[config.mk]
export PLATFORM = ihp-sg13g2
export DESIGN_NAME = crc_engine_bluetooth_ble_flat
export DESIGN_NICKNAME = d
export VERILOG_FILES = /design/src/rtl/bt_phy_pkg.sv /design/src/rtl/crc_engine_bluetooth_ble_if.sv /design/src/rtl/crc_lfsr_bluetooth_ble.sv /design/src/rtl/crc_engine_bluetooth_ble.sv /design/src/flat_wrapper.sv
export SDC_FILE = /design/constraint.sdc
export NUM_CORES = 1
export LEC_CHECK = 0
export BUFFER_PORTS_ARGS = -buffer_cell sg13g2_buf_2
export CAP_MARGIN = 15
export CORE_UTILIZATION = 59
export CTS_CLUSTER_SIZE = 5
export DETAILED_ROUTE_END_ITERATION = 10
export HOLD_SLACK_MARGIN = 0.08
export MAX_ROUTING_LAYER = Metal4
export PLACE_DENSITY = 0.92
export SYNTH_ARGS = -nofsm -noshare
export SYNTH_HDL_FRONTEND = slang
export SYNTH_SLANG_ARGS = --single-unit
[constraint.sdc]
create_clock -name clk -period 1.9 [get_ports clk]
set_clock_uncertainty 0.2 [all_clocks]
set_input_delay 0 -clock clk [delete_from_list [all_inputs] [get_ports clk]]
set_output_delay 0 -clock clk [all_outputs]
set_load 0.03 [all_outputs]
[src/rtl/bt_phy_pkg.sv]
// Shared BLE/Bluetooth PHY definitions: CRC engine state encoding, frame mode and
// the standard generator polynomials (implicit top term omitted).
package bt_phy_pkg;

    typedef enum logic [1:0] {
        StIdle = 2'd0,
        StRun  = 2'd1,
        StTail = 2'd2,
        StDone = 2'd3
    } crc_state_e;

    typedef enum logic {
        ModeAppend = 1'b0,
        ModeCheck  = 1'b1
    } crc_mode_e;

    localparam logic [7:0]  BT_HEC_POLY   = 8'hA7;
    localparam logic [23:0] BT_CRC24_POLY = 24'h00065B;
    localparam logic [15:0] CRC16_CCITT   = 16'h1021;

endpackage

[src/rtl/crc_engine_bluetooth_ble_if.sv]
// Serial frame bus between the bit-serialiser/de-whitener and the CRC engine.
// master: the upstream source that frames bits; slave: the CRC engine.
interface crc_engine_bluetooth_ble_if #(
    parameter int unsigned CRC_W = 8,
    parameter int unsigned CNT_W = 14
);
    logic             mode;
    logic [CRC_W-1:0] seed;
    logic             valid_in;
    logic             data_bit;
    logic             abort;
    logic             busy;
    logic             data_out;
    logic             valid_out;
    logic             flag;
    logic [CNT_W-1:0] num_out;
    logic             done;
    logic             crc_ok;
    logic             crc_err;
    logic             len_err;

    modport master (
        output mode, seed, valid_in, data_bit, abort,
        input  busy, data_out, valid_out, flag, num_out, done, crc_ok, crc_err, len_err
    );

    modport slave (
        input  mode, seed, valid_in, data_bit, abort,
        output busy, data_out, valid_out, flag, num_out, done, crc_ok, crc_err, len_err
    );

endinterface

[src/rtl/crc_lfsr_bluetooth_ble.sv]
// Bit-serial CRC LFSR. A step with load set folds the first bit into the seed
// directly, so the frame's first bit costs no extra cycle. shift_out drains the
// register MSB first with zero fill while the checksum is being appended.
module crc_lfsr_bluetooth_ble #(
    parameter int unsigned      CRC_W = 8,
    parameter logic [CRC_W-1:0] POLY  = '0
) (
    input  logic             clk,
    input  logic             reset,
    input  logic             load,
    input  logic [CRC_W-1:0] seed,
    input  logic             step,
    input  logic             din,
    input  logic             shift_out,
    output logic [CRC_W-1:0] crc
);
    logic [CRC_W-1:0] crc_q, crc_d, base;
    logic             fb;

    // Next LFSR value: step (from seed or current), drain, or plain load.
    always_comb begin
        base  = load ? seed : crc_q;
        fb    = base[CRC_W-1] ^ din;
        crc_d = crc_q;
        if (step) begin
            crc_d = {base[CRC_W-2:0], 1'b0} ^ (fb ? POLY : '0);
        end else if (shift_out) begin
            crc_d = {crc_q[CRC_W-2:0], 1'b0};
        end else if (load) begin
            crc_d = seed;
        end
    end

    // LFSR register, cleared by the synchronous active-low reset.
    always_ff @(posedge clk) begin
        if (!reset) begin
            crc_q <= '0;
        end else begin
            crc_q <= crc_d;
        end
    end

    assign crc = crc_q;

endmodule

[src/rtl/crc_engine_bluetooth_ble.sv]
// Bit-serial CRC/HEC engine. APPEND passes the frame through and appends the
// checksum MSB first; CHECK passes the frame through and reports the residue.
module crc_engine_bluetooth_ble
    import bt_phy_pkg::*;
#(
    parameter int unsigned      CRC_W = 8,
    parameter logic [CRC_W-1:0] POLY  = CRC_W'(BT_HEC_POLY),
    parameter int unsigned      CNT_W = 14
) (
    input logic                       clk,
    input logic                       reset,
    crc_engine_bluetooth_ble_if.slave bus
);
    localparam int unsigned      TailW  = $clog2(CRC_W + 1);
    localparam logic [CNT_W-1:0] CntMax = '1;
    localparam int unsigned      MinLen = CRC_W + 1;

    crc_state_e       state_q, state_d;
    crc_mode_e        mode_q, mode_d;
    logic [CNT_W-1:0] cnt_q, cnt_d;
    logic [TailW-1:0] tail_q, tail_d;
    logic [CNT_W-1:0] num_out_q, num_out_d;
    logic             data_out_q, data_out_d;
    logic             valid_out_q, valid_out_d;
    logic             flag_q, flag_d;
    logic             done_q, done_d;
    logic             crc_ok_q, crc_ok_d;
    logic             crc_err_q, crc_err_d;
    logic             len_err_q, len_err_d;

    logic             lfsr_load, lfsr_step, lfsr_shift;
    logic [CRC_W-1:0] lfsr_crc;
    logic [63:0]      total_bits;
    logic [CNT_W-1:0] total_sat;
    logic             frame_short;

    crc_lfsr_bluetooth_ble #(
        .CRC_W (CRC_W),
        .POLY  (POLY)
    ) u_lfsr (
        .clk       (clk),
        .reset     (reset),
        .load      (lfsr_load),
        .seed      (bus.seed),
        .step      (lfsr_step),
        .din       (bus.data_bit),
        .shift_out (lfsr_shift),
        .crc       (lfsr_crc)
    );

    // Payload plus checksum length, clamped to what num_out can hold.
    assign total_bits  = 64'(cnt_q) + 64'(CRC_W);
    assign total_sat   = (total_bits > 64'(CntMax)) ? CntMax : CNT_W'(total_bits);
    // A CHECK frame needs at least one payload bit on top of the checksum.
    assign frame_short = 64'(cnt_q) < 64'(MinLen);

    // FSM next state, counters and registered output values.
    always_comb begin
        state_d     = state_q;
        mode_d      = mode_q;
        cnt_d       = cnt_q;
        tail_d      = tail_q;
        num_out_d   = num_out_q;
        data_out_d  = 1'b0;
        valid_out_d = 1'b0;
        flag_d      = 1'b0;
        done_d      = 1'b0;
        crc_ok_d    = 1'b0;
        crc_err_d   = 1'b0;
        len_err_d   = len_err_q;
        lfsr_load   = 1'b0;
        lfsr_step   = 1'b0;
        lfsr_shift  = 1'b0;

        if (bus.abort) begin
            state_d   = StIdle;
            num_out_d = '0;
        end else begin
            unique case (state_q)
                StIdle: begin
                    if (bus.valid_in) begin
                        state_d     = StRun;
                        mode_d      = crc_mode_e'(bus.mode);
                        lfsr_load   = 1'b1;
                        lfsr_step   = 1'b1;
                        cnt_d       = CNT_W'(1);
                        num_out_d   = '0;
                        len_err_d   = 1'b0;
                        data_out_d  = bus.data_bit;
                        valid_out_d = 1'b1;
                    end
                end
                StRun: begin
                    if (bus.valid_in) begin
                        lfsr_step   = 1'b1;
                        data_out_d  = bus.data_bit;
                        valid_out_d = 1'b1;
                        if (cnt_q == CntMax) begin
                            len_err_d = 1'b1;
                        end else begin
                            cnt_d = cnt_q + CNT_W'(1);
                        end
                    end else if (mode_q == ModeAppend) begin
                        // First checksum bit leaves in the same cycle the frame ends.
                        state_d     = StTail;
                        lfsr_shift  = 1'b1;
                        data_out_d  = lfsr_crc[CRC_W-1];
                        valid_out_d = 1'b1;
                        flag_d      = 1'b1;
                        tail_d      = TailW'(1);
                        num_out_d   = total_sat;
                    end else begin
                        state_d   = StDone;
                        done_d    = 1'b1;
                        num_out_d = cnt_q;
                        crc_ok_d  = (lfsr_crc == '0) && !frame_short;
                        crc_err_d = (lfsr_crc != '0) || frame_short;
                    end
                end
                StTail: begin
                    if (tail_q == TailW'(CRC_W)) begin
                        state_d = StDone;
                        done_d  = 1'b1;
                    end else begin
                        lfsr_shift  = 1'b1;
                        data_out_d  = lfsr_crc[CRC_W-1];
                        valid_out_d = 1'b1;
                        flag_d      = 1'b1;
                        tail_d      = tail_q + TailW'(1);
                    end
                end
                StDone: begin
                    state_d = StIdle;
                end
                default: begin
                    state_d = StIdle;
                end
            endcase
        end
    end

    // State and output registers with synchronous active-low reset.
    always_ff @(posedge clk) begin
        if (!reset) begin
            state_q     <= StIdle;
            mode_q      <= ModeAppend;
            cnt_q       <= '0;
            tail_q      <= '0;
            num_out_q   <= '0;
            data_out_q  <= 1'b0;
            valid_out_q <= 1'b0;
            flag_q      <= 1'b0;
            done_q      <= 1'b0;
            crc_ok_q    <= 1'b0;
            crc_err_q   <= 1'b0;
            len_err_q   <= 1'b0;
        end else begin
            state_q     <= state_d;
            mode_q      <= mode_d;
            cnt_q       <= cnt_d;
            tail_q      <= tail_d;
            num_out_q   <= num_out_d;
            data_out_q  <= data_out_d;
            valid_out_q <= valid_out_d;
            flag_q      <= flag_d;
            done_q      <= done_d;
            crc_ok_q    <= crc_ok_d;
            crc_err_q   <= crc_err_d;
            len_err_q   <= len_err_d;
        end
    end

    assign bus.busy      = (state_q != StIdle);
    assign bus.data_out  = data_out_q;
    assign bus.valid_out = valid_out_q;
    assign bus.flag      = flag_q;
    assign bus.num_out   = num_out_q;
    assign bus.done      = done_q;
    assign bus.crc_ok    = crc_ok_q;
    assign bus.crc_err   = crc_err_q;
    assign bus.len_err   = len_err_q;

endmodule

[src/flat_wrapper.sv]
// flat-port wrapper written by rule: the top's interface ports become plain ports
module crc_engine_bluetooth_ble_flat import bt_phy_pkg::*;
#(
    parameter int unsigned      CRC_W = 8,
    parameter logic [CRC_W-1:0] POLY  = CRC_W'(BT_HEC_POLY),
    parameter int unsigned      CNT_W = 14
)
  (clk, reset, bus_mode, bus_seed, bus_valid_in, bus_data_bit, bus_abort, bus_busy, bus_data_out, bus_valid_out, bus_flag, bus_num_out, bus_done, bus_crc_ok, bus_crc_err, bus_len_err);
  crc_engine_bluetooth_ble_if #(.CRC_W(CRC_W), .CNT_W(CNT_W)) bus_i ();
  input logic clk;
  input logic reset;
  input wire logic [$bits(bus_i.mode)-1:0] bus_mode;
  input wire logic [$bits(bus_i.seed)-1:0] bus_seed;
  input wire logic [$bits(bus_i.valid_in)-1:0] bus_valid_in;
  input wire logic [$bits(bus_i.data_bit)-1:0] bus_data_bit;
  input wire logic [$bits(bus_i.abort)-1:0] bus_abort;
  output wire logic [$bits(bus_i.busy)-1:0] bus_busy;
  output wire logic [$bits(bus_i.data_out)-1:0] bus_data_out;
  output wire logic [$bits(bus_i.valid_out)-1:0] bus_valid_out;
  output wire logic [$bits(bus_i.flag)-1:0] bus_flag;
  output wire logic [$bits(bus_i.num_out)-1:0] bus_num_out;
  output wire logic [$bits(bus_i.done)-1:0] bus_done;
  output wire logic [$bits(bus_i.crc_ok)-1:0] bus_crc_ok;
  output wire logic [$bits(bus_i.crc_err)-1:0] bus_crc_err;
  output wire logic [$bits(bus_i.len_err)-1:0] bus_len_err;
  assign bus_i.mode = bus_mode;
  assign bus_i.seed = bus_seed;
  assign bus_i.valid_in = bus_valid_in;
  assign bus_i.data_bit = bus_data_bit;
  assign bus_i.abort = bus_abort;
  assign bus_busy = bus_i.busy;
  assign bus_data_out = bus_i.data_out;
  assign bus_valid_out = bus_i.valid_out;
  assign bus_flag = bus_i.flag;
  assign bus_num_out = bus_i.num_out;
  assign bus_done = bus_i.done;
  assign bus_crc_ok = bus_i.crc_ok;
  assign bus_crc_err = bus_i.crc_err;
  assign bus_len_err = bus_i.len_err;
  crc_engine_bluetooth_ble #(.CRC_W(CRC_W), .POLY(POLY), .CNT_W(CNT_W)) u_core (.clk(clk), .reset(reset), .bus(bus_i));
endmodule
* Word level (Yosys, flattened, before mapping)
Cells that the tools add are included. W data, S select, Z words.
Storage, ports and cells: output and inout bits 22, bits in registers 50, bits of input ports 14, logic and storage cells 102
Cells by class: order comparisons 2, equality and inequality tests 13, multiplexer cells 47, bitwise operators 6, reductions and logical operators 18, $add $sub $neg 3
Operators with widths (count):
- $mux W14 | 7
- $gt A64 B14 Y1 const B | 1
- $pmux W14 S2 | 2
- $mux W8 | 4
- $mux W1 | 21
- $add A14 B4 Y15 const B | 1
- $reduce_and A5 Y1 | 3
- $add A14 B1 Y14 const B | 1
- $eq A14 B14 Y1 const B | 1
- $lt A14 B4 Y1 const B | 1
- $mux W4 | 3
- $ne A2 B2 Y1 const B | 6
- $reduce_and A3 Y1 | 3
- $logic_not A8 Y1 | 1
- $pmux W2 S4 | 1
- $pmux W4 S2 | 1
- $reduce_bool A8 Y1 | 1
- $xor A8 B8 Y8 | 1
- $mux W2 | 3
- $pmux W1 S2 | 3
- $pmux W1 S3 | 2
- $reduce_bool A2 Y1 | 3
- $reduce_or A5 Y1 | 1
- $add A4 B1 Y4 const B | 1
- 11 further kinds | 17

* Logic depth before layout (Yosys ltp)
Gate-level depths: netlist (run 1).
depth after elaboration 8, depth in mapped cells 7, gate-level depth less buffers 6

* Modules after synthesis
From an unflattened synthesis (run 1), not the netlist that was laid out.
Second synthesis, totals: cell total of the unflattened synthesis 342, area, all modules 5430.3 um^2
Modules (own cells, without submodules):
- crc_engine_bluetooth_ble | cells an instance 280, times used 1, area each 4372.5 um^2, sequential area each 2057.5 um^2
- crc_lfsr_bluetooth_ble | cells an instance 62, times used 1, area each 1057.8 um^2, sequential area each 391.9 um^2

* Worst setup path after synthesis (run 1)
Ideal clock, no wire load.
path kind reg-to-reg, start register u_core.state_q[1], end register u_core.u_lfsr.crc_q[2] (netlist: u_core.u_lfsr.crc[2]), library setup time 0.124 ns, arrival 1.063 ns, data required time 1.576 ns, setup slack 0.514 ns, path buffers 1, clock period less this slack 1.386 ns, cell stages (with the launch flop) 7, path through dfrbpq_1 > nand2b_1 > buf_1 > or3_1 > a21oi_2 > mux2_1 > a21oi_1
Between the ends: word-level cells in the longest chain between the ends 8, elaborated cells between the ends (all ways) 16, those cells by class 2 x eq/ne; 10 x mux; 2 x bitwise; 2 x reduce/logical
RTL lines:
- from (decl) | RTL line crc_engine_bluetooth_ble.sv:18 | crc_state_e state_q, state_d;
- from (signal assigned) | RTL line crc_engine_bluetooth_ble.sv:145 | state_q <= StIdle;
- from (signal assigned) | RTL line crc_engine_bluetooth_ble.sv:158 | state_q <= state_d;
- $logic_not A2 Y1 | RTL line crc_engine_bluetooth_ble.sv:79 | unique case (state_q)
- $mux W1 | RTL line crc_engine_bluetooth_ble.sv:79
- $mux W1 | RTL line crc_engine_bluetooth_ble.sv:75 | if (bus.abort) begin
- $mux W8
- $xor A1 B1 Y1 | RTL line crc_lfsr_bluetooth_ble.sv:23 | fb = base[CRC_W-1] ^ din;
- $mux W8 | RTL line crc_lfsr_bluetooth_ble.sv:26 | crc_d = {base[CRC_W-2:0], 1'b0} ^ (fb ? POLY : '0);
- $xor A8 B8 Y8 | RTL line crc_lfsr_bluetooth_ble.sv:26
- $mux W8 (*) | RTL line crc_lfsr_bluetooth_ble.sv:25 | if (step) begin
- to (signal assigned) | RTL line crc_lfsr_bluetooth_ble.sv:39 | crc_q <= crc_d;
- to (decl) | RTL line crc_lfsr_bluetooth_ble.sv:17 | logic [CRC_W-1:0] crc_q, crc_d, base;
Mark *: on every way between the ends. The rest lies on a longest branch, timed or not. A chain may end at the register's enable or synchronous reset.

* Worst setup path in the final report (run 1)
start input port bus_abort, end register u_core.u_lfsr.crc_q[3] (netlist: u_core.u_lfsr.crc[3])
Between the ends: word-level cells in the longest chain between the ends 4, elaborated cells between the ends (all ways) 7, those cells by class 6 x mux; 1 x bitwise
RTL lines:
- from (decl) | RTL line flat_wrapper.sv:16 | input wire logic [$bits(bus_i.abort)-1:0] bus_abort;
- $mux W1 | RTL line crc_engine_bluetooth_ble.sv:75
- $mux W8
- $mux W8 / $xor A8 B8 Y8 (equally long branches) | RTL line crc_lfsr_bluetooth_ble.sv:27, crc_lfsr_bluetooth_ble.sv:26
- $mux W8 (*) | RTL line crc_lfsr_bluetooth_ble.sv:25
Marked as above.

==> results.json, run 1 <==
{
  "grt_setup_unrepaired": "no",
  "avgRoutedWirePerCell_um": 22.8,
  "critPathArrivalTime_ps": 1750,
  "hp-class": "reg2reg",
  "ys_seq_area_frac": 0.462,
  "cp.required_ps": 1840,
  "power_density_nw_per_um2": 320,
  "die_w_um": 130,
  "period_minus_slack_ps": 1820,
  "num_tap_cells": 0,
  "path_class": "in2reg",
  "synth_common_cells": "dfrbpq_1 (50), a21oi_1 (38), nor2_1 (38)",
  "synthSimpleGateAreaFrac": 0.232,
  "numCtsBuffers": 9,
  "synthTopCellsByArea": "dfrbpq_1 (46%), a21oi_1 (6.5%), o21ai_1 (5.7%), nor2_1 (5.2%), xor2_1 (3.8%)",
  "finalSetupTns_ps": 0,
  "max_freq_mhz": 550,
  "fillCellCount": 354,
  "initial_core_util": 0.621,
  "critPathCaptureType": "flop",
  "start_kind": "input pin",
  "r2r_start": "u_core.state_q[1]",
  "grt_pass1_vias": 2764,
  "drv_slew": 0,
  "r2r_slack_ps": 80,
  "p_leak_nw": 172,
  "tritoncts": "built",
  "synth.avg_cell_area_um2": 15.6,
  "vias": 2826,
  "yosysTopAreaCell": "dfrbpq_1",
  "worst_r2r_path_depth": 7,
  "r2r-end": "u_core.u_lfsr.crc[0]",
  "routed-wl-metal3_um": 4360,
  "synth_comb_area_leader": "simple AND/OR/NAND/NOR gates",
  "hold_violations": 0,
  "nNetsFinal": 475,
  "diodes": 0,
  "htreeDepth": 3,
  "vias_per_cell": 6.08,
  "cts_root_buffer": "buf_4",
  "grt_pass1_wl_um": 17100,
  "dp_hpwl_um": 7610,
  "period_share": 0.957,
  "drt_wl_total_um": 10600,
  "synth_most_common_cell": "dfrbpq_1",
  "grt_antenna_before_repair": 0,
  "ir_worst_vdd_mv": 3.25,
  "drv_cap": 0,
  "status": "finished clean",
  "portBuffers": 35,
  "p_total_mw": 2.06,
  "detail-route-antenna-nets": 0,
  "critPathLaunch": "bus_abort",
  "drtIter0Drc": 181,
  "max_slew_margin": 0.861,
  "core_area_um2": 8530,
  "drc": 0,
  "holdPathEnd": "u_core.bus.num_out[12]",
  "clkLatencyLatePin_ps": 250,
  "syn_inst": 339,
  "ys_warn_count": 1,
  "synth_top_area_share": 0.462,
  "wl_metal4_um": 866,
  "setup_viol": 0,
  "drive_gt1_frac": 0.120,
  "syn_to_final_growth_pct": 21.5,
  "ctsLongestPathBuffers": 2,
  "hold_start": "u_core.bus.num_out[12]",
  "synth-xor-area-share": 0.0603,
  "gp_congestion": 0.616,
  "worst_pin_slew_ps": 348,
  "path_clk_slew_ps": 60,
  "synth_compound_area_frac": 0.154,
  "cts.sinks": 50,
  "grt_max_degree": 9,
  "synth-main-ff-cell": "dfrbpq_1",
  "critPathMaxFanout": 8,
  "synth_mux_area_frac": 0.0308,
  "gr-total-overflow": 0,
  "die-area_um2": 16800,
  "ys_ff_latch": 50,
  "first_pass_iters": 5,
  "boundaryPins": 36,
  "ys_types": 33,
  "routedLengthmetal2_um": 5400,
  "grt_use_total": 0.123,
  "syn-cell-area_um2": 5300,
  "min_path_cells": 2,
  "floorplan.rows": 24,
  "drv_fanout": 0,
  "die_y_um": 130
}
## where the power goes
part | switching [mW] | total [mW] | internal, mW
Sequential | 0.0122 | 1.46 | 1.44
Clock | 0.235 | 0.419 | 0.184
Combinational | 0.101 | 0.184 | 0.0829
Total | 0.348 | 2.06 | 1.71
## per-stage QoR
stage	area [um^2]	setup WS (ps)	utilization	hold WS [ps]	instances
after floorplan	5650	514	-	-91.4	388
after global placement	5900	345	0.691	10.4	426
after detailed placement	5900	264	0.691	-1.80	426
after CTS	6390	12.4	0.748	110	461
after global routing	6440	7.78	0.754	130	465
final	6440	82.5	0.754	106	465
## worst max-delay path by stage
| stage | slack (ps) | cells after the start | endpoint |
|---|---|---|---|
| finish | 80 | 8 | u_core.u_lfsr.crc[3] |
| detailed placement | 260 | 6 | u_core.bus.num_out[11] |
| global route | 8 | 7 | u_core.u_lfsr.crc[6] |
| CTS | 10 | 7 | u_core.u_lfsr.crc[3] |
| floorplan | 510 | 6 | u_core.u_lfsr.crc[2] |
| global placement | 340 | 5 | u_core.cnt_q[13] |
## sequential cells by signal, summed over array words and instances, names as in the netlist
| name | count |
|---|---|
| u_core.tail_q | 4 |
| u_core.bus.num_out | 14 |
| u_core.bus.flag | 1 |
| u_core.state_q | 2 |
| u_core.mode_q | 1 |
| u_core.u_lfsr.crc | 8 |
| u_core.bus.valid_out | 1 |
| u_core.bus.crc_ok | 1 |
| u_core.bus.done | 1 |
| u_core.cnt_q | 14 |
| u_core.bus.len_err | 1 |
| u_core.bus.crc_err | 1 |
| u_core.bus.data_out | 1 |
## worst max-delay path, stage by stage
cell and delay [ps]:
dlygate4sd3_1 360, buf_2 130, nor2b_1 170, nand2_2 160
o21ai_1 120, dlygate4sd3_1 400, a21oi_1 40, dlygate4sd3_1 380
## layout make-up
cell class / count / area [um^2] / area share
sequential: 50 / 2450 / 0.381
tie: 50 / 363 / 0.0564
timing repair buffer: 76 / 802 / 0.125
clock inverter: 6 / 32.7 / 0.00507
clock buffer: 9 / 131 / 0.0203
inverter: 22 / 122 / 0.0189
multi-input combinational: 252 / 2540 / 0.394
## cell usage in the layout (no fill, tap or decap), types with 14 or more instances in the layout
| master | synthesis | layout |
|---|---|---|
| a21oi_1 | 38 | 38 |
| inv_1 | 22 | 27 |
| dfrbpq_1 | 50 | 49 |
| buf_2 | 0 | 38 |
| xor2_1 | 14 | 14 |
| o21ai_1 | 33 | 33 |
| tiehi | 1 | 50 |
| buf_1 | 7 | 18 |
| nand2_1 | 24 | 23 |
| nor2_1 | 38 | 38 |
| dlygate4sd3_1 | 0 | 20 |
## timing repair
action | 4_1_cts | 5_1_grt
hold buffers | 20 | 0
endpoints found under the setup margin | 0 | 5
setup buffers | 0 | 4
endpoints found under the hold margin | 47 | 0
gates resized for setup | 0 | 7
## metal layers
| metal | vias up | track usage | part of all wire |
|---|---|---|---|
| Metal5 | - | - | 0 |
| Metal1 | 1411 | - | - |
| Metal3 | 146 | 0.125 | 0.41 |
| Metal4 | 0 | 0.00578 | 0.082 |
| Metal2 | 1269 | 0.237 | 0.51 |
## cells by family after synthesis
logic type,Yosys count
buffers and inverters,36
other,1
multiplexers,9
AND/OR/NAND/NOR,137
AO/OA/AOI/OAI,84
flip-flops,50
XOR/XNOR,22
Power figures use the tool's default switching activity.
==> run 2, diff against run 1 <==
ABC_AREA = 1   (was default)
CORE_UTILIZATION = 50   (was 59)
PLACE_DENSITY = 0.82   (was 0.92)
==> results.json, run 2 <==
{
  "status": "finished clean",
  "boundaryPins": 36,
  "max_stage_delay_ps": 390,
  "die_w_um": 136,
  "power_density_nw_per_um2": 333,
  "synth_compound_area_frac": 0.143,
  "drv_slew": 0,
  "grt_antenna_before_repair": 0,
  "tritoncts": "built",
  "synth_most_common_cell": "nand2_1",
  "critical-path-slowest-cell": "dlygate4sd3_1",
  "ys_warn_count": 1,
  "hold_start": "u_core.cnt_q[8]",
  "avgRoutedWirePerCell_um": 19.4,
  "syn_to_final_growth_pct": 22.0,
  "path_class": "reg2reg",
  "vias_per_cell": 5.54,
  "cts_root_buffer": "buf_4",
  "multi_input_area_um2": 2280,
  "ys_ff_latch": 50,
  "drv_cap": 0,
  "cp_common_cell": "nand2_2",
  "die-area_um2": 18400,
  "nNetsFinal": 493,
  "yosysTopAreaCell": "dfrbpq_1",
  "r2r_start": "u_core.cnt_q[4]",
  "htreeDepth": 3,
  "drive_gt1_frac": 0.133,
  "synthSimpleGateAreaFrac": 0.291,
  "synthTopCellsByArea": "dfrbpq_1 (48%), nand2_1 (9.6%), a21oi_1 (7.2%), o21ai_1 (5.7%), nor2_1 (4.7%)",
  "ir_worst_vdd_mv": 2.14,
  "floorplan.rows": 26,
  "first_pass_iters": 4,
  "drc": 0,
  "start_kind": "flop",
  "grt_pass1_vias": 2654,
  "ys_types": 30,
  "cp.required_ps": 1820,
  "dp_hpwl_um": 7300,
  "initial_core_util": 0.513,
  "core_area_um2": 9860,
  "synth_top_area_share": 0.484,
  "portBuffers": 35,
  "period_share": 0.957,
  "syn_inst": 363,
  "layout_common_cells": "nand2_1 (67), dfrbpq_1 (50), tiehi (50)",
  "grt_max_degree": 9,
  "path_clk_slew_ps": 50,
  "hold_violations": 0,
  "synth.avg_cell_area_um2": 13.9,
  "detail-route-antenna-nets": 0,
  "drv_fanout": 0,
  "die_y_um": 136,
  "gr-total-overflow": 0,
  "ctsLongestPathBuffers": 2,
  "grt_use_total": 0.103,
  "num_tap_cells": 0,
  "period_minus_slack_ps": 1820,
  "cts.sinks": 50,
  "setup_viol": 0,
  "vias": 2677,
  "critPathMaxFanout": 7,
  "fin_area_um2": 6180,
  "dp_cells": 451,
  "fillCellCount": 548,
  "timing.final.ws_setup_ps": 81.4,
  "gp_congestion": 0.588,
  "finalSetupTns_ps": 0,
  "syn-cell-area_um2": 5060,
  "clkLatencyLatePin_ps": 230,
  "synth-main-ff-cell": "dfrbpq_1",
  "synth_common_cells": "nand2_1 (67), dfrbpq_1 (50), a21oi_1 (40), inv_1 (40), nor2_1 (33)",
  "diodes": 0,
  "whs_ps": 99.0,
  "max_freq_mhz": 550,
  "p_leak_nw": 253,
  "grt_pass1_wl_um": 15500,
  "finalNonFillerCells": 483,
  "cp_cell_sequence": "nand2_1 -> nor3_2 -> nand2_2 -> nor2_2 -> nand2_2 -> nand2_2 -> inv_4 -> o21ai_1 -> dlygate4sd3_1 -> a21oi_1",
  "critPathLaunch": "u_core.cnt_q[4]",
  "hp-class": "reg2reg",
  "place_ws_ps": 189,
  "critPathCaptureType": "flop",
  "layout.cells.most_common": "nand2_1",
  "synth-xor-area-share": 0.00573,
  "synth_mux_area_frac": 0.00717,
  "ys_seq_area_frac": 0.484,
  "synth_comb_area_leader": "simple AND/OR/NAND/NOR gates",
  "critPathArrivalTime_ps": 1730,
  "regArea_um2": 2450,
  "worst_pin_slew_ps": 371,
  "numCtsBuffers": 9,
  "drtIter0Drc": 147,
  "max_slew_margin": 0.852,
  "placed_area_um2": 5740,
  "drt_wl_total_um": 9390
}
-- run 2: final cells by class --
cell class | count | area share
sequential | 50 | 0.397
multi-input combinational | 259 | 0.368
timing repair buffer | 64 | 0.108
tie | 50 | 0.0588
inverter | 45 | 0.0423
clock buffer | 9 | 0.0212
clock inverter | 6 | 0.00529
-- run 2: final timing paths --
kind	to	slack [ps]	cells after the start
worst max-delay path	u_core.cnt_q[1]	80	10
worst min-delay path	u_core.cnt_q[8]	100	2
worst max register to register	u_core.cnt_q[1]	80	10
worst min register to register	u_core.cnt_q[8]	100	2
-- run 2: critical path, delay by kind of cell, from the launching register on --
family,cells,cell delay (ps)
compound gates,2,140
flops,1,240
buf+inv,2,440
simple gates,6,680
-- run 2: power by group --
group	total [mW]	internal, mW	switching, mW
Combinational	0.178	0.0710	0.107
Clock	0.416	0.184	0.232
Sequential	1.47	1.45	0.0150
Total	2.06	1.71	0.353
-- run 2: logic make-up after synthesis --
family | count (synthesis)
simple gates | 177
compound gates | 78
buf+inv | 53
flops | 50
xor+xnor | 2
mux | 2
other cells | 1
-- run 2: per-stage QoR --
stage	utilization	power [mW]
3_5_place_dp	0.582	1.64
4_1_cts	0.623	2.07
3_3_place_gp	0.582	1.64
2_1_floorplan	-	1.60
6_report	0.626	2.06
5_1_grt	0.626	2.14
-- run 2: per-layer routing --
metal	wire length (um)	track usage
Metal5	0	-
Metal4	465	0.000767
Metal3	4140	0.114
Metal2	4780	0.191
-- run 2: timing repair --
| item | 4_1_cts | 5_1_grt |
|---|---|---|
| setup endpoints to repair | 0 | 1 |
| hold endpoints to repair | 44 | 0 |
| hold buffers | 15 | 0 |
| setup buffers | 0 | 2 |
| gates resized for setup | 0 | 2 |
==> run 3, diff against run 2 <==
clock period = 1.75 ns   (was 1.9 ns; I/O delays follow)
==> results.json, run 3 (synthesized netlist as in run 2, its figures left out) <==
{
  "layout_common_cells": "nand2_1 (67), tiehi (50), dfrbpq_1 (49)",
  "drt_wl_total_um": 9490,
  "hp-class": "reg2reg",
  "die-area_um2": 18400,
  "boundaryPins": 36,
  "cp_common_cell": "buf_1",
  "gp_congestion": 0.604,
  "tritoncts": "built",
  "power_density_nw_per_um2": 358,
  "path_class": "reg2reg",
  "core_area_um2": 9860,
  "period_share": 0.942,
  "drc": 0,
  "ir_worst_vdd_mv": 4.01,
  "max_slew_margin": 0.863,
  "grt_pass1_vias": 2795,
  "detail-route-antenna-nets": 0,
  "cp_top_family": "buffers and inverters",
  "vias_per_cell": 5.52,
  "drv_slew": 0,
  "path_clk_slew_ps": 50,
  "grt_max_degree": 9,
  "grt_pass1_wl_um": 16100,
  "cts_root_buffer": "buf_4",
  "status": "finished clean",
  "grt_antenna_before_repair": 0,
  "dp_hpwl_um": 7220,
  "setup_viol": 0,
  "critPathMaxFanout": 7,
  "drtIter0Drc": 194,
  "cp_cell_sequence": "nor3_2 -> dlygate4sd3_1 -> buf_1 -> inv_2 -> buf_1 -> nor3_1 -> nor2_1",
  "die_y_um": 136,
  "syn_to_final_growth_pct": 23.9,
  "critPathArrivalTime_ps": 1570,
  "finalSetupTns_ps": 0,
  "cts.sinks": 50,
  "portBuffers": 35,
  "floorplan.rows": 26,
  "max_stage_delay_ps": 420,
  "whs_ps": 94.3,
  "postCtsSetupBuffers": 0,
  "fin_area_um2": 6270,
  "num_tap_cells": 0,
  "gr-total-overflow": 0,
  "drive_gt1_frac": 0.135,
  "grt_use_total": 0.104,
  "drv_fanout": 0,
  "p_total_mw": 2.25,
  "avgRoutedWirePerCell_um": 19.4,
  "worst_pin_slew_ps": 343,
  "period_minus_slack_ps": 1650,
  "diodes": 0,
  "critPathCaptureType": "flop",
  "crit_buf_inv": 4,
  "htreeDepth": 3,
  "fin_util": 0.636,
  "p_leak_nw": 254,
  "die_w_um": 136,
  "nNetsFinal": 498,
  "first_pass_iters": 4,
  "vias": 2694,
  "drv_cap": 0,
  "layout.cells.most_common": "nand2_1",
  "max_freq_mhz": 606,
  "clkLatencyLatePin_ps": 230,
  "ctsLongestPathBuffers": 2,
  "critical-path-slowest-cell": "dlygate4sd3_1",
  "numCtsBuffers": 9,
  "start_kind": "flop",
  "hold_violations": 0,
  "initial_core_util": 0.513,
  "grt_setup_unrepaired": "no",
  "placed_area_um2": 5740,
  "cp.required_ps": 1670
}
## run 3: cell count changes in the layout (fill, tap and decap cells not counted), sizes merged
cell	previous run	this run
buf	58	56
dlygate4sd2	0	1
dlygate4sd3	15	21
## run 3: power by group
part	switching, mW	internal (mW)
Clock	0.253	0.200
Sequential	0.0163	1.58
Combinational	0.117	0.0831
Total	0.387	1.86
## run 3: path summary, 6_finish.rpt
check	startpoint	endpoint	slack (ps)	depth (start not counted)
setup / recovery	u_core.state_q[1]	u_core.u_lfsr.crc[5]	100	7
hold / removal	u_core.tail_q[2]	u_core.tail_q[2]	90	2
setup reg to reg	u_core.state_q[1]	u_core.u_lfsr.crc[5]	100	7
hold reg to reg	u_core.tail_q[2]	u_core.tail_q[2]	90	2
## run 3: what timing repair did
action | 4_1_cts | 5_1_grt
hold endpoints to repair | 44 | 0
resized for setup | 0 | 5
endpoints found under the setup margin | 0 | 14
hold buffers | 22 | 0
## run 3: area by class of cell
cell class	instances	area, um^2
Fill cell	522	3590
Sequential cell	50	2450
Timing Repair Buffer	69	762
Inverter	45	263
Tie cell	50	363
Clock buffer	9	131
Multi-Input combinational cell	259	2270
Clock inverter	6	32.7
## run 3: tightest hold or removal path, cell delays in order (launching register included)
cell and delay, ps:
dfrbpq_1 180, a21oi_1 50, nor3_1 30
## run 3: metal layers
layer | wire length [um] | GRT usage | up-vias
Metal1 | - | - | 1427
Metal2 | 4760 | 0.186 | 1174
Metal3 | 4170 | 0.118 | 93
Metal4 | 561 | 0.00332 | 0
Metal5 | 0 | - | -
## run 3: through the flow
step / instances / setup WS (ps)
CTS: 488 / 22.7
floorplan: 412 / 389
finish: 488 / 101
global placement: 451 / 181
detailed placement: 451 / 165
global route: 488 / 2.39
